==> src/rtl/rst_cipher_ctrl.sv <==
// Sequencer for one rst_cipher: installs and validates a 12-char key, streams plaintext
// into the fixed-latency cipher and buffers ciphertext pairs for a back-pressured sink.
`timescale 1ns/1ps
module rst_cipher_ctrl #(
    parameter int FIFO_DEPTH  = 4,
    parameter bit MSG_RESTART = 1'b1
) (
    input  logic        clk,
    input  logic        rst_n,
    input  logic [95:0] key_in,
    input  logic        key_load,
    output logic        key_load_ready,
    output logic        key_ok,
    output logic        key_err,
    input  logic        ptxt_in_valid,
    output logic        ptxt_in_ready,
    input  logic [7:0]  ptxt_in_char,
    input  logic        ptxt_in_last,
    output logic        ctxt_out_valid,
    input  logic        ctxt_out_ready,
    output logic [15:0] ctxt_out_data,
    output logic        msg_done,
    output logic [7:0]  drop_cnt,
    output logic        cph_rst_n,
    output logic [95:0] cph_key,
    output logic        cph_ptxt_valid,
    output logic [7:0]  cph_ptxt_char,
    input  logic [15:0] cph_ctxt_str,
    input  logic        cph_ctxt_ready,
    input  logic        cph_err_invalid_key,
    input  logic        cph_err_invalid_ptxt_char
);

    localparam int PW = (FIFO_DEPTH > 1) ? $clog2(FIFO_DEPTH) : 1;
    localparam int CW = PW + 1;
    localparam logic [CW:0] DEPTH_C = (CW+1)'(FIFO_DEPTH);

    typedef enum logic [2:0] {IDLE, KRST, KWAIT, KCHK, READY, STREAM, DRAIN} state_t;

    state_t        state_q, state_d;
    logic          key_ok_q, key_ok_d;
    logic          key_err_q, key_err_d;
    logic          msg_sent_q, msg_sent_d;
    logic [7:0]    drop_cnt_q, drop_cnt_d;
    logic          msg_done_q, msg_done_d;
    logic          cph_rst_n_q, cph_rst_n_d;
    logic [95:0]   key_q;
    logic          key_ld, accept;

    logic          vld_p1_q, vld_p2_q;
    logic [7:0]    char_p1_q;
    logic [1:0]    inflight;
    logic [CW:0]   occ;

    logic [15:0]   mem_q [FIFO_DEPTH];
    logic [PW-1:0] wr_ptr_q, rd_ptr_q;
    logic [CW-1:0] cnt_q, cnt_d;
    logic          push, pop;

    logic          unused_diag;
    assign unused_diag = cph_err_invalid_ptxt_char;

    function automatic logic [7:0] sat_inc8(input logic [7:0] v);
        return (v == 8'hFF) ? v : v + 8'd1;
    endfunction

    // Credit: FIFO entries plus chars still in the two-cycle cipher path
    assign inflight = {1'b0, vld_p1_q} + {1'b0, vld_p2_q};
    assign occ      = {1'b0, cnt_q} + {{(CW-1){1'b0}}, inflight};
    assign push     = vld_p2_q && cph_ctxt_ready;
    assign pop      = ctxt_out_ready && (cnt_q != '0);

    always_comb begin
        state_d        = state_q;
        key_ok_d       = key_ok_q;
        key_err_d      = key_err_q;
        msg_sent_d     = msg_sent_q;
        drop_cnt_d     = drop_cnt_q;
        msg_done_d     = 1'b0;
        key_ld         = 1'b0;
        accept         = 1'b0;
        ptxt_in_ready  = 1'b0;
        key_load_ready = (state_q == IDLE) || (state_q == READY);

        if (vld_p2_q && !cph_ctxt_ready)
            drop_cnt_d = sat_inc8(drop_cnt_q);

        case (state_q)
            IDLE: begin
                if (key_load) begin
                    key_ld  = 1'b1;
                    state_d = KRST;
                end
            end
            KRST:  state_d = KWAIT;
            KWAIT: state_d = KCHK;
            KCHK: begin
                if (cph_err_invalid_key) begin
                    key_err_d = 1'b1;
                    key_ok_d  = 1'b0;
                    state_d   = IDLE;
                end else begin
                    key_ok_d   = 1'b1;
                    key_err_d  = 1'b0;
                    msg_sent_d = 1'b0;
                    state_d    = READY;
                end
            end
            READY: begin
                if (key_load) begin
                    key_ld  = 1'b1;
                    state_d = KRST;
                end else if (ptxt_in_valid) begin
                    // Re-install returns here with msg_sent cleared, then streams
                    if (MSG_RESTART && msg_sent_q) begin
                        state_d = KRST;
                    end else begin
                        state_d    = STREAM;
                        drop_cnt_d = 8'd0;
                    end
                end
            end
            STREAM: begin
                ptxt_in_ready = (occ < DEPTH_C);
                if (ptxt_in_valid && ptxt_in_ready) begin
                    accept = 1'b1;
                    if (ptxt_in_last)
                        state_d = DRAIN;
                end
            end
            DRAIN: begin
                if (inflight == 2'd0) begin
                    msg_done_d = 1'b1;
                    msg_sent_d = 1'b1;
                    state_d    = READY;
                end
            end
            default: state_d = IDLE;
        endcase

        cph_rst_n_d = !((state_d == IDLE) || (state_d == KRST));
    end

    always_comb begin
        cnt_d = cnt_q;
        case ({push, pop})
            2'b10:   cnt_d = cnt_q + 1'b1;
            2'b01:   cnt_d = cnt_q - 1'b1;
            default: cnt_d = cnt_q;
        endcase
    end

    always_ff @(posedge clk or negedge rst_n) begin
        if (!rst_n) begin
            state_q     <= IDLE;
            key_ok_q    <= 1'b0;
            key_err_q   <= 1'b0;
            msg_sent_q  <= 1'b0;
            drop_cnt_q  <= 8'd0;
            msg_done_q  <= 1'b0;
            cph_rst_n_q <= 1'b0;
            vld_p1_q    <= 1'b0;
            vld_p2_q    <= 1'b0;
            wr_ptr_q    <= '0;
            rd_ptr_q    <= '0;
            cnt_q       <= '0;
        end else begin
            state_q     <= state_d;
            key_ok_q    <= key_ok_d;
            key_err_q   <= key_err_d;
            msg_sent_q  <= msg_sent_d;
            drop_cnt_q  <= drop_cnt_d;
            msg_done_q  <= msg_done_d;
            cph_rst_n_q <= cph_rst_n_d;
            // p1: char on cipher inputs; p2: cipher result due
            vld_p1_q    <= accept;
            vld_p2_q    <= vld_p1_q;
            cnt_q       <= cnt_d;
            if (push) wr_ptr_q <= wr_ptr_q + 1'b1;
            if (pop)  rd_ptr_q <= rd_ptr_q + 1'b1;
        end
    end

    always_ff @(posedge clk) begin
        if (key_ld) key_q <= key_in;
        if (accept) char_p1_q <= ptxt_in_char;
        if (push)   mem_q[wr_ptr_q] <= cph_ctxt_str;
    end

    assign key_ok         = key_ok_q;
    assign key_err        = key_err_q;
    assign msg_done       = msg_done_q;
    assign drop_cnt       = drop_cnt_q;
    assign cph_rst_n      = cph_rst_n_q;
    assign cph_key        = key_q;
    assign cph_ptxt_valid = vld_p1_q;
    assign cph_ptxt_char  = char_p1_q;
    assign ctxt_out_valid = (cnt_q != '0);
    assign ctxt_out_data  = mem_q[rd_ptr_q];

endmodule

==> config.mk <==
export PLATFORM = asap7
export DESIGN_NAME = rst_cipher_ctrl
export DESIGN_NICKNAME = d
export VERILOG_FILES = /design/src/rtl/rst_cipher_ctrl.sv
export SDC_FILE = /design/constraint.sdc
export NUM_CORES = 1
export LEC_CHECK = 0
export ABC_AREA = 1
export BUFFER_PORTS_ARGS = -buffer_cell BUFx2_ASAP7_75t_R
export CAP_MARGIN = 20
export CORE_MARGIN = 1
export CORE_UTILIZATION = 53
export CORNER = BC
export CTS_CLUSTER_SIZE = 8
export DETAILED_ROUTE_END_ITERATION = 8
export GPL_TIMING_DRIVEN = 1
export HOLD_SLACK_MARGIN = 5.0
export PLACE_DENSITY = 0.81
export SYNTH_ARGS = -nofsm -noshare
export SYNTH_HDL_FRONTEND = slang
export SYNTH_SLANG_ARGS = --single-unit
==> constraint.sdc <==
# times in ps, capacitances in fF
create_clock -name clk -period 190 [get_ports clk]
set_input_delay 0 -clock clk [delete_from_list [all_inputs] [get_ports clk]]
set_output_delay 0 -clock clk [all_outputs]
set_load 5 [all_outputs]
==> asap7_excerpts/config.mk <==
# Some lines of asap7/config.mk
# A value set with ?= is a default, which the design's own settings replace.
export DONT_USE_CELLS          = *x1p*_ASAP7* *xp*_ASAP7*
export DONT_USE_CELLS          += SDF* ICG*
export MIN_ROUTING_LAYER       ?= M2
export MIN_CLK_ROUTING_LAYER   ?= M4
export MAX_ROUTING_LAYER       ?= M7
==> asap7_excerpts/tech.lef <==
# Some lines of asap7/lef/asap7_tech_1x_201209.lef
LAYER M1
  TYPE ROUTING ;
  DIRECTION VERTICAL ;
  PITCH 0.036 ;
  WIDTH 0.018 ;
END M1
LAYER M2
  TYPE ROUTING ;
  DIRECTION HORIZONTAL ;
  WIDTH 0.018 ;
  PITCH 0.045 0.036 ;
END M2
LAYER M3
  TYPE ROUTING ;
  DIRECTION VERTICAL ;
  PITCH 0.036 ;
  WIDTH 0.018 ;
END M3
LAYER M4
  TYPE ROUTING ;
  DIRECTION HORIZONTAL ;
  PITCH 0.048 ;
  WIDTH 0.024 ;
END M4
LAYER M5
  TYPE ROUTING ;
  DIRECTION VERTICAL ;
  PITCH 0.048 ;
  WIDTH 0.024 ;
END M5
LAYER M6
  TYPE ROUTING ;
  DIRECTION HORIZONTAL ;
  PITCH 0.064 ;
  WIDTH 0.032 ;
END M6
LAYER M7
  TYPE ROUTING ;
  DIRECTION VERTICAL ;
  PITCH 0.064 ;
  WIDTH 0.032 ;
  TYPE ROUTING ;
  DIRECTION VERTICAL ;
END M7
# Some lines of asap7/lef/asap7sc7p5t_28_R_1x_220121a.lef
SITE asap7sc7p5t
  CLASS CORE ;
  SIZE 0.054 BY 0.270 ;
END asap7sc7p5t
==> asap7_excerpts/setRC.tcl <==
# Some lines of asap7/setRC.tcl
# Resistance in kohm and capacitance in fF, per um of wire. Final timing uses extracted values instead.
set_layer_rc -layer M2 -resistance 4.62311E-02 -capacitance 1.84542E-01
set_layer_rc -layer M3 -resistance 3.63251E-02 -capacitance 1.53955E-01
set_layer_rc -layer M4 -resistance 2.03083E-02 -capacitance 1.89434E-01
set_layer_rc -layer M5 -resistance 1.93005E-02 -capacitance 1.71593E-01
set_layer_rc -layer M6 -resistance 1.18619E-02 -capacitance 1.76146E-01
set_layer_rc -layer M7 -resistance 1.25311E-02 -capacitance 1.47030E-01
set_wire_rc -signal -resistance 3.23151E-02 -capacitance 1.73323E-01
set_wire_rc -clock -resistance 5.13971E-02 -capacitance 1.44549E-01
==> asap7_excerpts/cells.lib <==
/* Parts of the Liberty data used for synthesis and timing (excerpt, values as in the source).
   Cells: for some kinds of gate, the type with the most total area after synthesis of the first
   run. It also covers part of the worst setup path after layout of the first run. Delay tables are
   given for some arcs of that path, cut to the rows and columns near its slews and loads. Where
   several tables fit an arc's edges, the slowest sets its delay; tables that set no delay on this
   path are left out. The other tables are samples, cut to their first index points. Units and
   nominal conditions, the same in each file, are given once. Everything else is left out. */
/* asap7/lib/NLDM/asap7sc7p5t_AO_RVT_FF_nldm_211120.lib.gz */
library (asap7sc7p5t_AO_RVT_FF_nldm_211120) {
  delay_model : table_lookup;
  capacitive_load_unit (1,ff);
  leakage_power_unit : "1pW";
  time_unit : "1ps";
  voltage_unit : "1V";
  input_threshold_pct_fall : 50;
  input_threshold_pct_rise : 50;
  nom_temperature : 0;
  nom_voltage : 0.77;
  output_threshold_pct_fall : 50;
  output_threshold_pct_rise : 50;
  slew_lower_threshold_pct_fall : 10;
  slew_lower_threshold_pct_rise : 10;
  slew_upper_threshold_pct_fall : 90;
  slew_upper_threshold_pct_rise : 90;
  operating_conditions (PVT_0P77V_0C) {
    process : 1;
    temperature : 0;
    voltage : 0.77;
  }
  lu_table_template (delay_template_7x7_x1) {
    variable_1 : input_net_transition;
    variable_2 : total_output_net_capacitance;
  }
  power_lut_template (power_template_7x7_x1) {
    variable_1 : input_transition_time;
    variable_2 : total_output_net_capacitance;
  }
  cell (AO21x1_ASAP7_75t_R) {
    area : 0.08748;
    leakage_power () {
      value : 82.0151;
    }
    pin (Y) {
      direction : output;
      function : "(A1 * A2) + (B)";
      timing () {
        related_pin : "A1";
        timing_sense : positive_unate;
        timing_type : combinational;
        cell_fall (delay_template_7x7_x1) {
          index_1 ("5, 10, 20");
          index_2 ("0.72, 1.44, 2.88");
          values ( \
            "14.2571, 16.4411, 20.2241", \
            "15.7496, 17.9323, 21.7202", \
            "18.6259, 20.8265, 24.6215" \
          );
        }
      }
      timing () {
        related_pin : "B";
        timing_sense : positive_unate;
        timing_type : combinational;
        when : "(!A1 * A2)";
        cell_fall (delay_template_7x7_x1) {
          index_1 ("5, 10");
          index_2 ("0.72, 1.44, 2.88");
          values ( \
            "14.9859, 17.1689, 20.9613", \
            "16.1007, 18.2854, 22.0666" \
          );
        }
      }
      internal_power () {
        related_pin : "B";
        when : "(!A1 * !A2)";
        rise_power (power_template_7x7_x1) {
          index_1 ("5, 10");
          index_2 ("0.72, 1.44, 2.88");
          values ( \
            "0.124563, 0.130423, 0.135505", \
            "0.118582, 0.123404, 0.128664" \
          );
        }
      }
    }
    pin (A1) {
      direction : input;
      capacitance : 0.620008;
      rise_capacitance : 0.620008;
      fall_capacitance : 0.611597;
    }
    pin (A2) {
      direction : input;
      capacitance : 0.634173;
      rise_capacitance : 0.634173;
      fall_capacitance : 0.634001;
    }
    pin (B) {
      direction : input;
      capacitance : 0.634463;
      rise_capacitance : 0.626818;
      fall_capacitance : 0.634463;
    }
  }
}
/* asap7/lib/NLDM/asap7sc7p5t_INVBUF_RVT_FF_nldm_220122.lib.gz */
library (asap7sc7p5t_INVBUF_RVT_FF_nldm_211120) {
  lu_table_template (delay_template_7x7_x1) {
    variable_1 : input_net_transition;
    variable_2 : total_output_net_capacitance;
  }
  cell (BUFx3_ASAP7_75t_R) {
    area : 0.08748;
    pin (Y) {
      direction : output;
      function : "A";
      timing () {
        related_pin : "A";
        timing_sense : positive_unate;
        timing_type : combinational;
        cell_rise (delay_template_7x7_x1) {
          index_1 ("10, 20");
          index_2 ("1.44, 2.88, 5.76");
          values ( \
            "13.1278, 14.7776, 17.6644", \
            "15.8255, 17.495, 20.3944" \
          );
        }
      }
    }
    pin (A) {
      direction : input;
      capacitance : 0.693513;
      rise_capacitance : 0.693366;
      fall_capacitance : 0.693513;
    }
  }
  cell (BUFx6f_ASAP7_75t_R) {
    area : 0.1458;
    pin (Y) {
      direction : output;
      function : "A";
      timing () {
        related_pin : "A";
        timing_sense : positive_unate;
        timing_type : combinational;
        cell_fall (delay_template_7x7_x1) {
          index_1 ("10, 20");
          index_2 ("2.88, 5.76, 11.52");
          values ( \
            "13.3651, 14.9841, 17.745", \
            "16.4406, 18.0847, 20.795" \
          );
        }
      }
    }
    pin (A) {
      direction : input;
      capacitance : 1.33316;
      rise_capacitance : 1.33316;
      fall_capacitance : 1.32962;
    }
  }
  cell (INVx2_ASAP7_75t_R) {
    area : 0.05832;
    pin (Y) {
      direction : output;
      function : "!A";
      timing () {
        related_pin : "A";
        timing_sense : negative_unate;
        timing_type : combinational;
        cell_fall (delay_template_7x7_x1) {
          index_1 ("20, 40");
          index_2 ("1.44, 2.88, 5.76");
          values ( \
            "7.02784, 9.84565, 14.151", \
            "8.81972, 12.6278, 18.3764" \
          );
        }
      }
    }
    pin (A) {
      direction : input;
      capacitance : 1.32045;
      rise_capacitance : 1.31949;
      fall_capacitance : 1.32045;
    }
  }
}
/* asap7/lib/NLDM/asap7sc7p5t_OA_RVT_FF_nldm_211120.lib.gz */
library (asap7sc7p5t_OA_RVT_FF_nldm_211120) {
  cell (OA21x2_ASAP7_75t_R) {
    area : 0.10206;
    leakage_power () {
      value : 118.393;
    }
    pin (Y) {
      direction : output;
      function : "(A1 * B) + (A2 * B)";
    }
    pin (A1) {
      direction : input;
      capacitance : 0.618357;
      rise_capacitance : 0.61012;
      fall_capacitance : 0.618357;
    }
    pin (A2) {
      direction : input;
      capacitance : 0.64849;
      rise_capacitance : 0.64849;
      fall_capacitance : 0.648421;
    }
    pin (B) {
      direction : input;
      capacitance : 0.636321;
      rise_capacitance : 0.636321;
      fall_capacitance : 0.629252;
    }
  }
}
/* asap7/lib/NLDM/asap7sc7p5t_SIMPLE_RVT_FF_nldm_211120.lib.gz */
library (asap7sc7p5t_SIMPLE_RVT_FF_nldm_250407) {
  lu_table_template (delay_template_7x7) {
    variable_1 : input_net_transition;
    variable_2 : total_output_net_capacitance;
  }
  cell (AND3x1_ASAP7_75t_R) {
    area : 0.08748;
    cell_leakage_power : 64.4823;
    leakage_power () {
      value : 64.4823;
    }
    pin (Y) {
      direction : output;
      function : "(A * B * C)";
    }
    pin (A) {
      direction : input;
      capacitance : 0.653322;
      rise_capacitance : 0.652422;
      fall_capacitance : 0.653322;
    }
    pin (B) {
      direction : input;
      capacitance : 0.612447;
      rise_capacitance : 0.612447;
      fall_capacitance : 0.601276;
    }
    pin (C) {
      direction : input;
      capacitance : 0.645417;
      rise_capacitance : 0.645417;
      fall_capacitance : 0.633478;
    }
  }
  cell (NAND2x1_ASAP7_75t_R) {
    area : 0.08748;
    cell_leakage_power : 73.0228;
    leakage_power () {
      value : 73.0228;
    }
    pin (Y) {
      direction : output;
      function : "(!A) + (!B)";
      timing () {
        related_pin : "B";
        timing_sense : negative_unate;
        timing_type : combinational;
        cell_rise (delay_template_7x7) {
          index_1 ("5, 10, 20");
          index_2 ("0.72, 1.44, 2.88");
          values ( \
            "6.22961, 8.31209, 12.2772", \
            "7.80387, 9.91639, 13.8902", \
            "10.0462, 12.84, 17.2648" \
          );
        }
      }
    }
    pin (A) {
      direction : input;
      capacitance : 1.07898;
      rise_capacitance : 1.07898;
      fall_capacitance : 1.04531;
    }
    pin (B) {
      direction : input;
      capacitance : 1.08055;
      rise_capacitance : 1.07894;
      fall_capacitance : 1.08055;
    }
  }
}
/* asap7/lib/NLDM/asap7sc7p5t_SEQ_RVT_FF_nldm_220123.lib */
library (asap7sc7p5t_SEQ_RVT_FF_nldm_220123) {
  lu_table_template (delay_template_7x7) {
    variable_1 : input_net_transition;
    variable_2 : total_output_net_capacitance;
  }
  power_lut_template (passive_power_template_7x1) {
    variable_1 : input_transition_time;
  }
  cell (DFFASRHQNx1_ASAP7_75t_R) {
    area : 0.37908;
    pin (QN) {
      direction : output;
      function : "IQN";
      timing () {
        related_pin : "CLK";
        timing_sense : non_unate;
        timing_type : rising_edge;
        cell_rise (delay_template_7x7) {
          index_1 ("5, 10, 20");
          index_2 ("1.44, 2.88");
          values ( \
            "40.4758, 46.3054", \
            "42.001, 47.8334", \
            "44.7092, 50.5411" \
          );
        }
      }
    }
    pin (CLK) {
      direction : input;
      capacitance : 0.503152;
      rise_capacitance : 0.503152;
      fall_capacitance : 0.502958;
    }
    pin (D) {
      direction : input;
      capacitance : 0.623429;
      rise_capacitance : 0.623429;
      fall_capacitance : 0.620511;
    }
    pin (RESETN) {
      direction : input;
      capacitance : 0.802909;
      rise_capacitance : 0.802909;
      fall_capacitance : 0.800303;
    }
    pin (SETN) {
      direction : input;
      capacitance : 1.16446;
      rise_capacitance : 1.16211;
      fall_capacitance : 1.16446;
    }
    ff (IQN,IQNN) {
      clear : "!SETN";
      clocked_on : "CLK";
      next_state : "!D";
      preset : "!RESETN";
    }
  }
  cell (DFFHQNx1_ASAP7_75t_R) {
    area : 0.2916;
    leakage_power () {
      value : 150.698;
    }
    pin (QN) {
      direction : output;
      function : "IQN";
    }
    pin (CLK) {
      direction : input;
      capacitance : 0.52201;
      rise_capacitance : 0.517449;
      fall_capacitance : 0.52201;
      internal_power () {
        when : "(!D * !QN)";
        fall_power (passive_power_template_7x1) {
          index_1 ("5, 10, 20");
          values ( \
            "0.729938, 0.724046, 0.718802" \
          );
        }
      }
    }
    pin (D) {
      direction : input;
      capacitance : 0.62135;
      rise_capacitance : 0.62135;
      fall_capacitance : 0.619256;
    }
    ff (IQN,IQNN) {
      clocked_on : "CLK";
      next_state : "!D";
    }
  }
}
# Word-level counts from Yosys, hierarchy flattened
# Memory sizes are Yosys's and may differ from the RTL's.
# Cells that the tools add are included.
dict set report totals {
  register_bits 129
  wordCells 81
  output_inout_bits 136
  mem_bits_rw 64
  memories 1
  in_bits 129
}
dict set report classes {
  reduce_logical 16
  magnitude_cmp 1
  muxes 30
  addsub 7
  eq_ne 12
}
# memory words word_bits rd rd_ports_with_merged_regs wr line
set mem_list {}
lappend mem_list {mem_q 4 16 1 0 1 55} ;# logic [15:0] mem_q [FIFO_DEPTH];
# operator n
set ops {}
lappend ops {{8-bit two-way mux} 6}
lappend ops {{3-bit two-way mux} 8}
lappend ops {{3-bit one-hot mux with 7 select lines} 1}
lappend ops {{1-bit two-way mux} 13}
lappend ops {{3-bit equality test, second input constant} 3}
lappend ops {{8-bit by 1-bit adder with 8-bit output, second input constant} 1}
lappend ops {{8-bit equality test, second input constant} 1}
lappend ops {{3-bit by 1-bit equality test with 1-bit output, second input constant} 2}
lappend ops {{3-bit by 2-bit equality test with 1-bit output, second input constant} 2}
lappend ops {{3-bit zero test} 2}
lappend ops {{3-bit one-hot mux with 2 select lines} 1}
lappend ops {{2-bit by 1-bit adder with 2-bit output, second input constant} 2}
lappend ops {{3-bit by 2-bit adder with 4-bit output} 1}
lappend ops {{1-bit logical AND} 4}
lappend ops {{4-bit by 3-bit less-than comparator with 1-bit output, second input constant} 1}
lappend ops {{2-bit inequality test, second input constant} 2}
lappend ops {{2-bit nonzero test} 2}
lappend ops {{3-bit by 1-bit adder with 3-bit output, second input constant} 1}
lappend ops {{3-bit AND reduction} 1}
lappend ops {{3-bit nonzero test} 1}
lappend ops {{3-bit by 1-bit subtractor with 3-bit output, second input constant} 1}
lappend ops {{1-bit by 1-bit adder with 2-bit output} 1}
lappend ops {{2-bit by 1-bit equality test with 1-bit output, second input constant} 1}
lappend ops {{2-bit equality test, second input constant} 1}
lappend ops {{5 further kinds} 7}

# Depth between registers and ports, before layout
# Gate-level depths: netlist of the first run.
dict set report depth {
  word_depth 9
  ltp_mapped 8
  depth_no_buf 7
}

# Least setup slack after synthesis of the first run
# Ideal clock, no wire load.
dict set report synth_timing {
  path_kind {register -> register}
  from {register state_q[2]}
  to {register drop_cnt_q[3], in the netlist drop_cnt[3]}
  required_time_ps 175.4
  t_arrival_ps 157.2
  n_path_buf 0
  stages_incl_launch_ff 7
  path_slack_ps 18.2
  cell_sequence {DFFASRHQNx1 -> INVx1 -> AND3x1 -> NAND2x1 -> INVx1 -> AOI21x1 -> AND2x2}
}
dict set report synth_between {
  elab_chain_cells 2
}
# element line
set synth_lines {}
lappend synth_lines {{start: declaration} 40} ;# state_t state_q, state_d;
lappend synth_lines {{start signal: assignment} 168} ;# state_q <= state_d;
lappend synth_lines {{3-bit equality test} 88} ;# case (state_q)
lappend synth_lines {{8-bit two-way mux} 88}
lappend synth_lines {{net drop_cnt_d[3]} 44} ;# logic [7:0] drop_cnt_q, drop_cnt_d;
lappend synth_lines {{end signal: assignment} 172} ;# drop_cnt_q <= drop_cnt_d;
lappend synth_lines {{end: declaration} 44}
# The timed path passes the listed nets, and every way through them passes these cells.
# A chain may end at the register's enable or synchronous reset.

# Final worst setup path of the first run
dict set report layout_timing {
  from {register rd_ptr_q[1]}
  to {output ctxt_out_data[15]}
}
dict set report layout_between {
  elab_chain_cells 1
}
# element line
set layout_lines {}
lappend layout_lines {{start: declaration} 56} ;# logic [PW-1:0] wr_ptr_q, rd_ptr_q;
lappend layout_lines {{start signal: assignment} 180} ;# if (pop) rd_ptr_q <= rd_ptr_q + 1'b1;
lappend layout_lines {{memory 4 x 16 bit} n/a}
lappend layout_lines {{end: declaration} 21} ;# output logic [15:0] ctxt_out_data,
# Every way passes these cells.

# The excerpt's cells in the synthesized netlist of the first run
# cell_type n area_um2
set synth_cell_usage {}
lappend synth_cell_usage {DFFHQNx1 168 48.989}
lappend synth_cell_usage {AO21x1 166 14.522}
lappend synth_cell_usage {DFFASRHQNx1 25 9.477}
lappend synth_cell_usage {AND3x1 101 8.835}
lappend synth_cell_usage {NAND2x1 97 8.486}
lappend synth_cell_usage {OA21x2 66 6.736}
lappend synth_cell_usage {BUFx3 9 0.787}
lappend synth_cell_usage {BUFx6f 4 0.583}
lappend synth_cell_usage {INVx2 1 0.058}
lappend synth_cell_usage {{types not in the excerpt (23)} 277 20.791}
lappend synth_cell_usage {{all cells} 914 119.264}

# Worst setup path after layout of the first run, arc by arc
# With extracted wires. A load is pins plus wire; the timer also models wire resistance, so a delay can differ from the table's value at that load.
dict set report layout_launch {
  path_kind {register -> output}
  launch_clock_arrival_ps 62.2
}
# cell_type pins edge_in_out input_wire_delay_ps in_slew_ps fanout load_fF cell_delay_ps
set layout_arcs {}
lappend layout_arcs {DFFASRHQNx1 {CLK -> QN} {rise -> rise} 0.0 13.9 2 2.20 46.0}
lappend layout_arcs {INVx2 {A -> Y} {rise -> fall} 0.2 23.5 3 4.43 12.4}
lappend layout_arcs {BUFx6f {A -> Y} {fall -> fall} 0.4 17.4 7 9.37 18.7}
lappend layout_arcs {BUFx6f {A -> Y} {fall -> fall} 0.8 12.3 2 2.05 13.5}
lappend layout_arcs {AO21x1 {A1 -> Y} {fall -> fall} 0.4 5.4 1 0.83 14.7}
lappend layout_arcs {AO21x1 {B -> Y} {fall -> fall} 0.1 8.1 1 1.31 17.4}
lappend layout_arcs {NAND2x1 {B -> Y} {fall -> rise} 0.1 10.4 1 1.02 8.7}
lappend layout_arcs {BUFx3 {A -> Y} {rise -> rise} 0.1 11.9 1 5.13 17.3}
dict set report layout_capture {
  t_arrival_ps 213.7
  required_time_ps 190.0
  path_slack_ps -23.7
}

==> metrics.txt, run 1 <==
run status finished with violations; violated checks negative hold slack, negative setup slack; Mapped Area 119 um2; CP bufs+invs 4; Slew @ Worst Pin 89.8 ps; PnR worst setup slack -23.7 ps; post-synthesis simple-gate area fraction 20.8%; power per cell area 47,900 nW/um2; gr busiest metal M3; gr ovfl total 0; Root Buffer BUFx4; first-pass GRT wire length 5.12 mm; vias post-DR 13,500; effective utilization at floorplan 53.7%; RSZ-0062 raised after global routing true; Layout area overhead 67.1%; Cells after DPL 1,288; Crit path largest cell delay 46 ps; Detailed Place HPWL 1.86 mm; Critical Path RT 190 ps; worst skew pair latency 66 ps; Post-DP Area 142 um2; minimum clock period 214 ps; vias per std cell 6.90; commonest non-fill, non-tap cell in the layout BUFx2; Overall Power 9.54 mW; XOR/XNOR Fraction of Synth Area 0.807%; post-synthesis sequential area ratio 49.0%; worst r2r src vld_p2_q$_DFF_PN0_; core area 222 um2; RD Place Congestion 0.553; FMAX 4680 MHz; Port Buffers 263; clk buf depth 2; First-pass DRT Iterations 4; worst relative slew slack 71.9%; CTS H-tree lvls 4; post-synth top area cell DFFHQNx1; CP cell instances INVx2, BUFx6f, BUFx6f, AO21x1, AO21x1, NAND2x1, BUFx3; Worst-path clk slew 15 ps; Hold Vio Cnt, Final 9; Critical Path Stages 7; Layout Utilization 89.7%; final cycle utilization of the critical path 112%; Routed Antenna Nets 0; crit path from rd_ptr_q[1]$_DFFE_PN0P_; die span in y 17 um; fin area 199 um2; CP Capture Point ctxt_out_data[15]; die width 17 um; Routed wire per std cell 2.53 um; Synth area leaders DFFHQNx1 41%, AO21x1 12%, DFFASRHQNx1 7.9%; P_leak 122 nW; GR Layer Usage M2 27.0%; element type at the critical path start flop; ANT cells 0; final setup violation count 40; FF+latch count, synth 193; max_cap viols 0; most frequent cells in the layout 830 x BUFx2, 168 x DFFHQNx1, 166 x AO21x1; Rows 55; reg2reg path depth 10; Critical Path End Type output port; hold path start key_in[94]; I/O pin count 265; YS warnings 1; hold_ws -4.63 ps; synthesized-area fraction occupied by adder cells 0%; Total GRT Usage 13.9%; reg2reg end cph_ptxt_char[1]$_DFFE_PP_; Peak VDD IR 17.6 mV; Mapped Cells 914; GRT M4 Usage 5.18%; main combinational cell family by area after synthesis simple AND/OR/NAND/NOR gates; Crit Path Max Fanout 7; Slew Limit Fails 0; reg-to-reg slack, setup -15 ps; final wirelength 4.96 mm; Syn Area/Cell 0.130 um2; clock sink count 193; Synth cell types 32; share of cells above drive strength 1 57.6%; CP delay by family, top buffers and inverters; Die ar. 289 um2; WS Path Type reg2out; TritonCTS clock tree built; worst min-delay path category in2reg; Nets 1,963; CP max-delay cell DFFASRHQNx1; vias in the first global route 10,400; DRC Markers 0; Post-Layout Cell Count 1,957; GRT M3 Usage 29.5%; Yosys top cell area share 41.1%; number of CTS-inserted buffers 17; Compound-Gate Fraction of Synth Area 20.3%; CP arrival 214 ps; pin count of the biggest net entering global routing 52; clk_skew 6.86 ps; DRT iter0 DRCs 178
-- how the worst min path moves through the flow --
stage | end | slack (ps) | cells past startpoint
4_1_cts | mem_q[2][8]$_DFFE_PP_ | -45 | 2
3_3_place_gp | drop_cnt[4]$_DFF_PN0_ | 15 | 1
3_5_place_dp | drop_cnt[3]$_DFF_PN0_ | 14 | 1
5_1_grt | cph_key[72]$_DFFE_PP_ | -6 | 6
2_1_floorplan | cnt_q[0]$_DFFE_PN0P_ | -17 | 0
6_report | cph_key[94]$_DFFE_PP_ | -5 | 6
-- cells by family after synthesis --
group | Yosys count
buf+inv | 195
simple gates | 262
compound gates | 257
flops | 193
other cells | 1
xor+xnor | 6
-- area by class of cell --
cell class / count / area [um2]
Tap cell: 110 / 3.21
Multi-Input combinational cell: 525 / 50.6
Clock buffer: 20 / 4.68
Fill cell: 685 / 22.8
Tie cell: 25 / 1.09
Timing Repair Buffer: 932 / 72.2
Sequential cell: 193 / 58.5
Clock inverter: 12 / 2.86
Inverter: 140 / 6.21
-- where the power goes --
group	internal [mW]	switching, mW
combinational	2.25	2.79
sequential	2.64	0.358
clock	0.779	0.730
total	5.67	3.88
-- through the flow --
step	hold slack [ps]	setup WS, ps	setup TNS [ps]
2_1_floorplan	-16.9	18.2	0
3_3_place_gp	14.7	15.3	0
3_5_place_dp	14.4	12.0	0
4_1_cts	-44.6	-22.3	-345
5_1_grt	-5.92	-30.5	-571
6_report	-4.63	-23.7	-430
-- state kept, by name, summed over array words and instances (netlist names) --
register	count
state_q	3
vld_p2_q	1
cph_rst_n	1
key_ok	1
cph_ptxt_char	8
wr_ptr_q	2
key_err	1
cph_ptxt_valid	1
msg_done	1
drop_cnt	8
cph_key	96
rd_ptr_q	2
msg_sent_q	1
cnt_q	3
mem_q	64
-- worst min-delay path: cells and delay by family --
kind	cells	cell delay [ps]
AOI/OAI and AO/OA	1	13
buffers and inverters	4	48
and+or+nand+nor	1	11
-- routing by layer --
| layer | wire length, um | share of wire (%) |
|---|---|---|
| M2 | 1300 | 26 |
| M3 | 2570 | 52 |
| M4 | 614 | 12 |
| M5 | 468 | 9.4 |
| M6 | 0 | 0 |
| M7 | 5 | 0.10 |
-- repair_timing --
item / 4_1_cts / 5_1_grt
hold buffers: 271 / 328
setup buffers: 16 / 23
endpoints found under the setup margin: 19 / 93
hold endpoints to repair: 216 / 127
gates cloned: 4 / 5
pin swaps: 9 / 23
gates resized for setup: 45 / 36
-- cell usage after synthesis, drive strengths merged --
cell         n
AND2         4
DFFASRHQN   25
AOI22        1
DFFHQN     168
AO21       166
XOR2         6
AOI21       16
OR5          1
OA21        66
BUF         55
NAND2      103
INV        140
AND3       101
NAND3        5
NOR3         9
OR4          3
NOR2        36
TIEHI        1
OAI21        7
OA211        1
(Power assumes the default switching activity.)
==> run 2: changes to the inputs <==
- ABC_AREA: 1 -> 0
==> metrics.txt, run 2 <==
Worst-path clk slew 14 ps (was 15 ps); switching power 4.06 mW (was 3.88 mW); core area 221 um2 (was 222 um2); clk buf depth 2 (unchanged); PnR worst setup slack -30.6 ps (was -23.7 ps); number of CTS-inserted buffers 17 (unchanged); CP max-delay cell DFFASRHQNx1 (unchanged); max_cap viols 0 (unchanged); reg2reg end cph_key[40]$_DFFE_PP_ (was cph_ptxt_char[1]$_DFFE_PP_); Mapped Area 119 um2 (about the same); CP delay by family, top buffers and inverters (unchanged); DRT iter0 DRCs 248 (was 178); Yosys top cell area share 41.3% (was 41.1%); Critical Path End Type output port (unchanged); CP cell instances BUFx6f, BUFx6f, BUFx10, NOR2x1, AO21x1, AO21x1, BUFx3 (was INVx2, BUFx6f, BUFx6f, AO21x1, AO21x1, NAND2x1, BUFx3); storage element area 58.5 um2 (unchanged); Total GRT Usage 13.5% (was 13.9%); CP bufs+invs 4 (unchanged); CTS H-tree lvls 4 (unchanged); RSZ-0062 raised after global routing true (unchanged); P_int 5.96 mW (was 5.67 mW); WHS Path Cells 4 (was 6); Layout area overhead 62.8% (was 67.1%); Flop pwr share 33.8% (was 31.4%); max FFs per register 96 (unchanged); Nets 1,921 (was 1,963); Crit path largest cell delay 43 ps (was 46 ps); worst relative slew slack 74.0% (was 71.9%); FF+latch count, synth 193 (unchanged); DRC Markers 0 (unchanged); FMAX 4530 MHz (was 4680 MHz); Root Buffer BUFx4 (unchanged); Die ar. 288 um2 (was 289 um2); vias in the first global route 9,831 (was 10,400); violated checks negative hold slack, negative setup slack (unchanged); Layout Utilization 87.2% (was 89.7%); Peak VDD IR 18.3 mV (was 17.6 mV); Mapped Cells 911 (was 914); most frequent cells in the layout 832 x BUFx2, 168 x DFFHQNx1, 158 x INVx1 (was 830 x BUFx2, 168 x DFFHQNx1, 166 x AO21x1); Routed wire per std cell 2.41 um (was 2.53 um); fillers 624 (was 685); Synth area leaders DFFHQNx1 41%, AO21x1 11%, NOR2x1 9.9% (was DFFHQNx1 41%, AO21x1 12%, DFFASRHQNx1 7.9%); power per cell area 51,900 nW/um2 (was 47,900 nW/um2); First-pass DRT Iterations 4 (unchanged); Critical Path RT 190 ps (about the same); power share of the combinational group 52.3% (was 52.8%); clock group share of total power 13.9% (was 15.8%); final cycle utilization of the critical path 116% (was 112%); vias per std cell 6.70 (was 6.90); die width 17.0 um (was 17 um); Rows 55 (unchanged); reg2reg path depth 5 (was 10); Slew @ Worst Pin 83.1 ps (was 89.8 ps); Cells after DPL 1,280 (was 1,288); Critical Path Stages 7 (unchanged); Syn Area/Cell 0.130 um2 (about the same); post-synth top area cell DFFHQNx1 (unchanged); Routed Antenna Nets 0 (unchanged); most frequent cell after synthesis DFFHQNx1 (unchanged); WS Path Type reg2out (unchanged); post-synthesis sequential area ratio 49.3% (was 49.0%); Crit Path Max Fanout 8 (was 7); share of flip-flops with an asynchronous set or reset 13.0% (unchanged); synth cell count leaders 168 x DFFHQNx1, 159 x INVx1, 149 x AO21x1, 134 x NOR2x1, 73 x NAND2x1 (was 168 x DFFHQNx1, 166 x AO21x1, 138 x INVx1, 101 x AND3x1, 97 x NAND2x1); worst skew pair latency 62 ps (was 66 ps); Worst Hold End cph_key[5]$_DFFE_PP_ (was cph_key[94]$_DFFE_PP_); sw frac 40.5% (was 40.6%); Post-Layout Cell Count 1,914 (was 1,957); RD Place Congestion 0.554 (was 0.553); minimum clock period 221 ps (was 214 ps); worst min-delay path category in2reg (unchanged); Synth cell types 40 (was 32); first-pass GRT wire length 4.95 mm (was 5.12 mm); clock sink count 193 (unchanged); hold_ws -21.0 ps (was -4.63 ps); share of cells above drive strength 1 57.4% (was 57.6%); final wirelength 4.61 mm (was 4.96 mm); I/O pin count 265 (unchanged); TritonCTS clock tree built (unchanged); die span in y 17.0 um (was 17 um); P_leak 113 nW (was 122 nW); ys flop type DFFHQNx1 (unchanged); final setup violation count 37 (was 40); vias post-DR 12,800 (was 13,500); run status finished with violations (unchanged); commonest non-fill, non-tap cell in the layout BUFx2 (unchanged); reg-to-reg slack, setup -10 ps (was -15 ps); element type at the critical path start flop (unchanged); Detailed Place HPWL 1.79 mm (was 1.86 mm); Hold Vio Cnt, Final 43 (was 9); multi-input logic area 47.9 um2 (was 50.6 um2); clk_skew 4.31 ps (was 6.86 ps); hold path start key_in[5] (was key_in[94]); setup TNS -478 ps (was -430 ps); Slew Limit Fails 0 (unchanged); effective utilization at floorplan 53.6% (was 53.7%); gr ovfl total 0 (unchanged); ANT cells 0 (unchanged); pin count of the biggest net entering global routing 55 (was 52); worst r2r src state_q[0]$_DFF_PN0_ (was vld_p2_q$_DFF_PN0_); CP arrival 221 ps (was 214 ps); Port Buffers 263 (unchanged); YS warnings 1 (unchanged)
==> run 2: final cells by class <==
| cell class | instances | area share, % |
|---|---|---|
| clock buffers | 21 | 2.32 |
| clock inverters | 10 | 1.07 |
| inverters | 162 | 3.72 |
| multi-input cells | 504 | 24.8 |
| flip-flops and latches | 193 | 30.3 |
| well taps | 110 | 1.66 |
| tie cells | 25 | 0.566 |
| repair buffers | 889 | 35.6 |
==> run 2: power by group through the flow <==
stage          Sequential [mW]  Combinational, mW  Clock (mW)
2_1_floorplan             3.31               3.32           0
3_3_place_gp              3.36               4.20           0
3_5_place_dp              3.37               4.23           0
4_1_cts                   3.31               4.68        1.37
5_1_grt                   3.41               5.35        1.42
6_report                  3.38               5.24        1.39
==> run 2: kinds of logic after synthesis <==
group | Yosys count | synth area share, %
compound gates | 244 | 19.8
fa+ha+maj | 1 | 0.111
xor+xnor | 8 | 1.08
simple gates | 251 | 19.2
buf+inv | 213 | 10.4
flops | 193 | 49.3
other cells | 1 | 0.0369
==> run 2: layer usage <==
metal  share of wire [%]  GRT usage, %  routed length [um]
M2                    29          29.1                1350
M3                    50          28.8                2330
M4                    16          4.06                 759
M5                   3.8          3.82                 176
M6                 0.022             0                   1
M7                     0             0                   0
==> run 2: worst max path at each step <==
stage,start,to,slack [ps]
6_report,rd_ptr_q[0]$_DFFE_PN0P_,ctxt_out_data[2],-31
5_1_grt,rd_ptr_q[0]$_DFFE_PN0P_,ctxt_out_data[2],-39
4_1_cts,rd_ptr_q[0]$_DFFE_PN0P_,ctxt_out_data[1],-28
3_5_place_dp,state_q[0]$_DFF_PN0_,cph_key[36]$_DFFE_PP_,14
3_3_place_gp,state_q[0]$_DFF_PN0_,cph_key[23]$_DFFE_PP_,17
2_1_floorplan,drop_cnt[0]$_DFF_PN0_,drop_cnt[6]$_DFF_PN0_,23
==> run 2: worst min-delay path: cells and delay by family <==
family	cells	cell delay [ps]
AO/OA/AOI/OAI	1	16
buffers and inverters	3	36
==> run 2: repair_timing <==
item,4_1_cts,5_1_grt
pin swaps,1,3
setup endpoints to repair,17,41
setup buffers,8,4
gates cloned,6,1
hold buffers,266,320
hold endpoints to repair,216,153
gates resized for setup,30,4
==> run 2: per-stage QoR <==
| step | worst slack, ps | instance area (um2) | power [mW] |
|---|---|---|---|
| after floorplan | 22.5 | 120 | 6.63 |
| final | -30.6 | 193 | 10.0 |
| after global placement | 17.2 | 140 | 7.56 |
| after detailed placement | 14.1 | 140 | 7.60 |
| after CTS | -27.9 | 169 | 9.35 |
| after global routing | -38.7 | 193 | 10.2 |
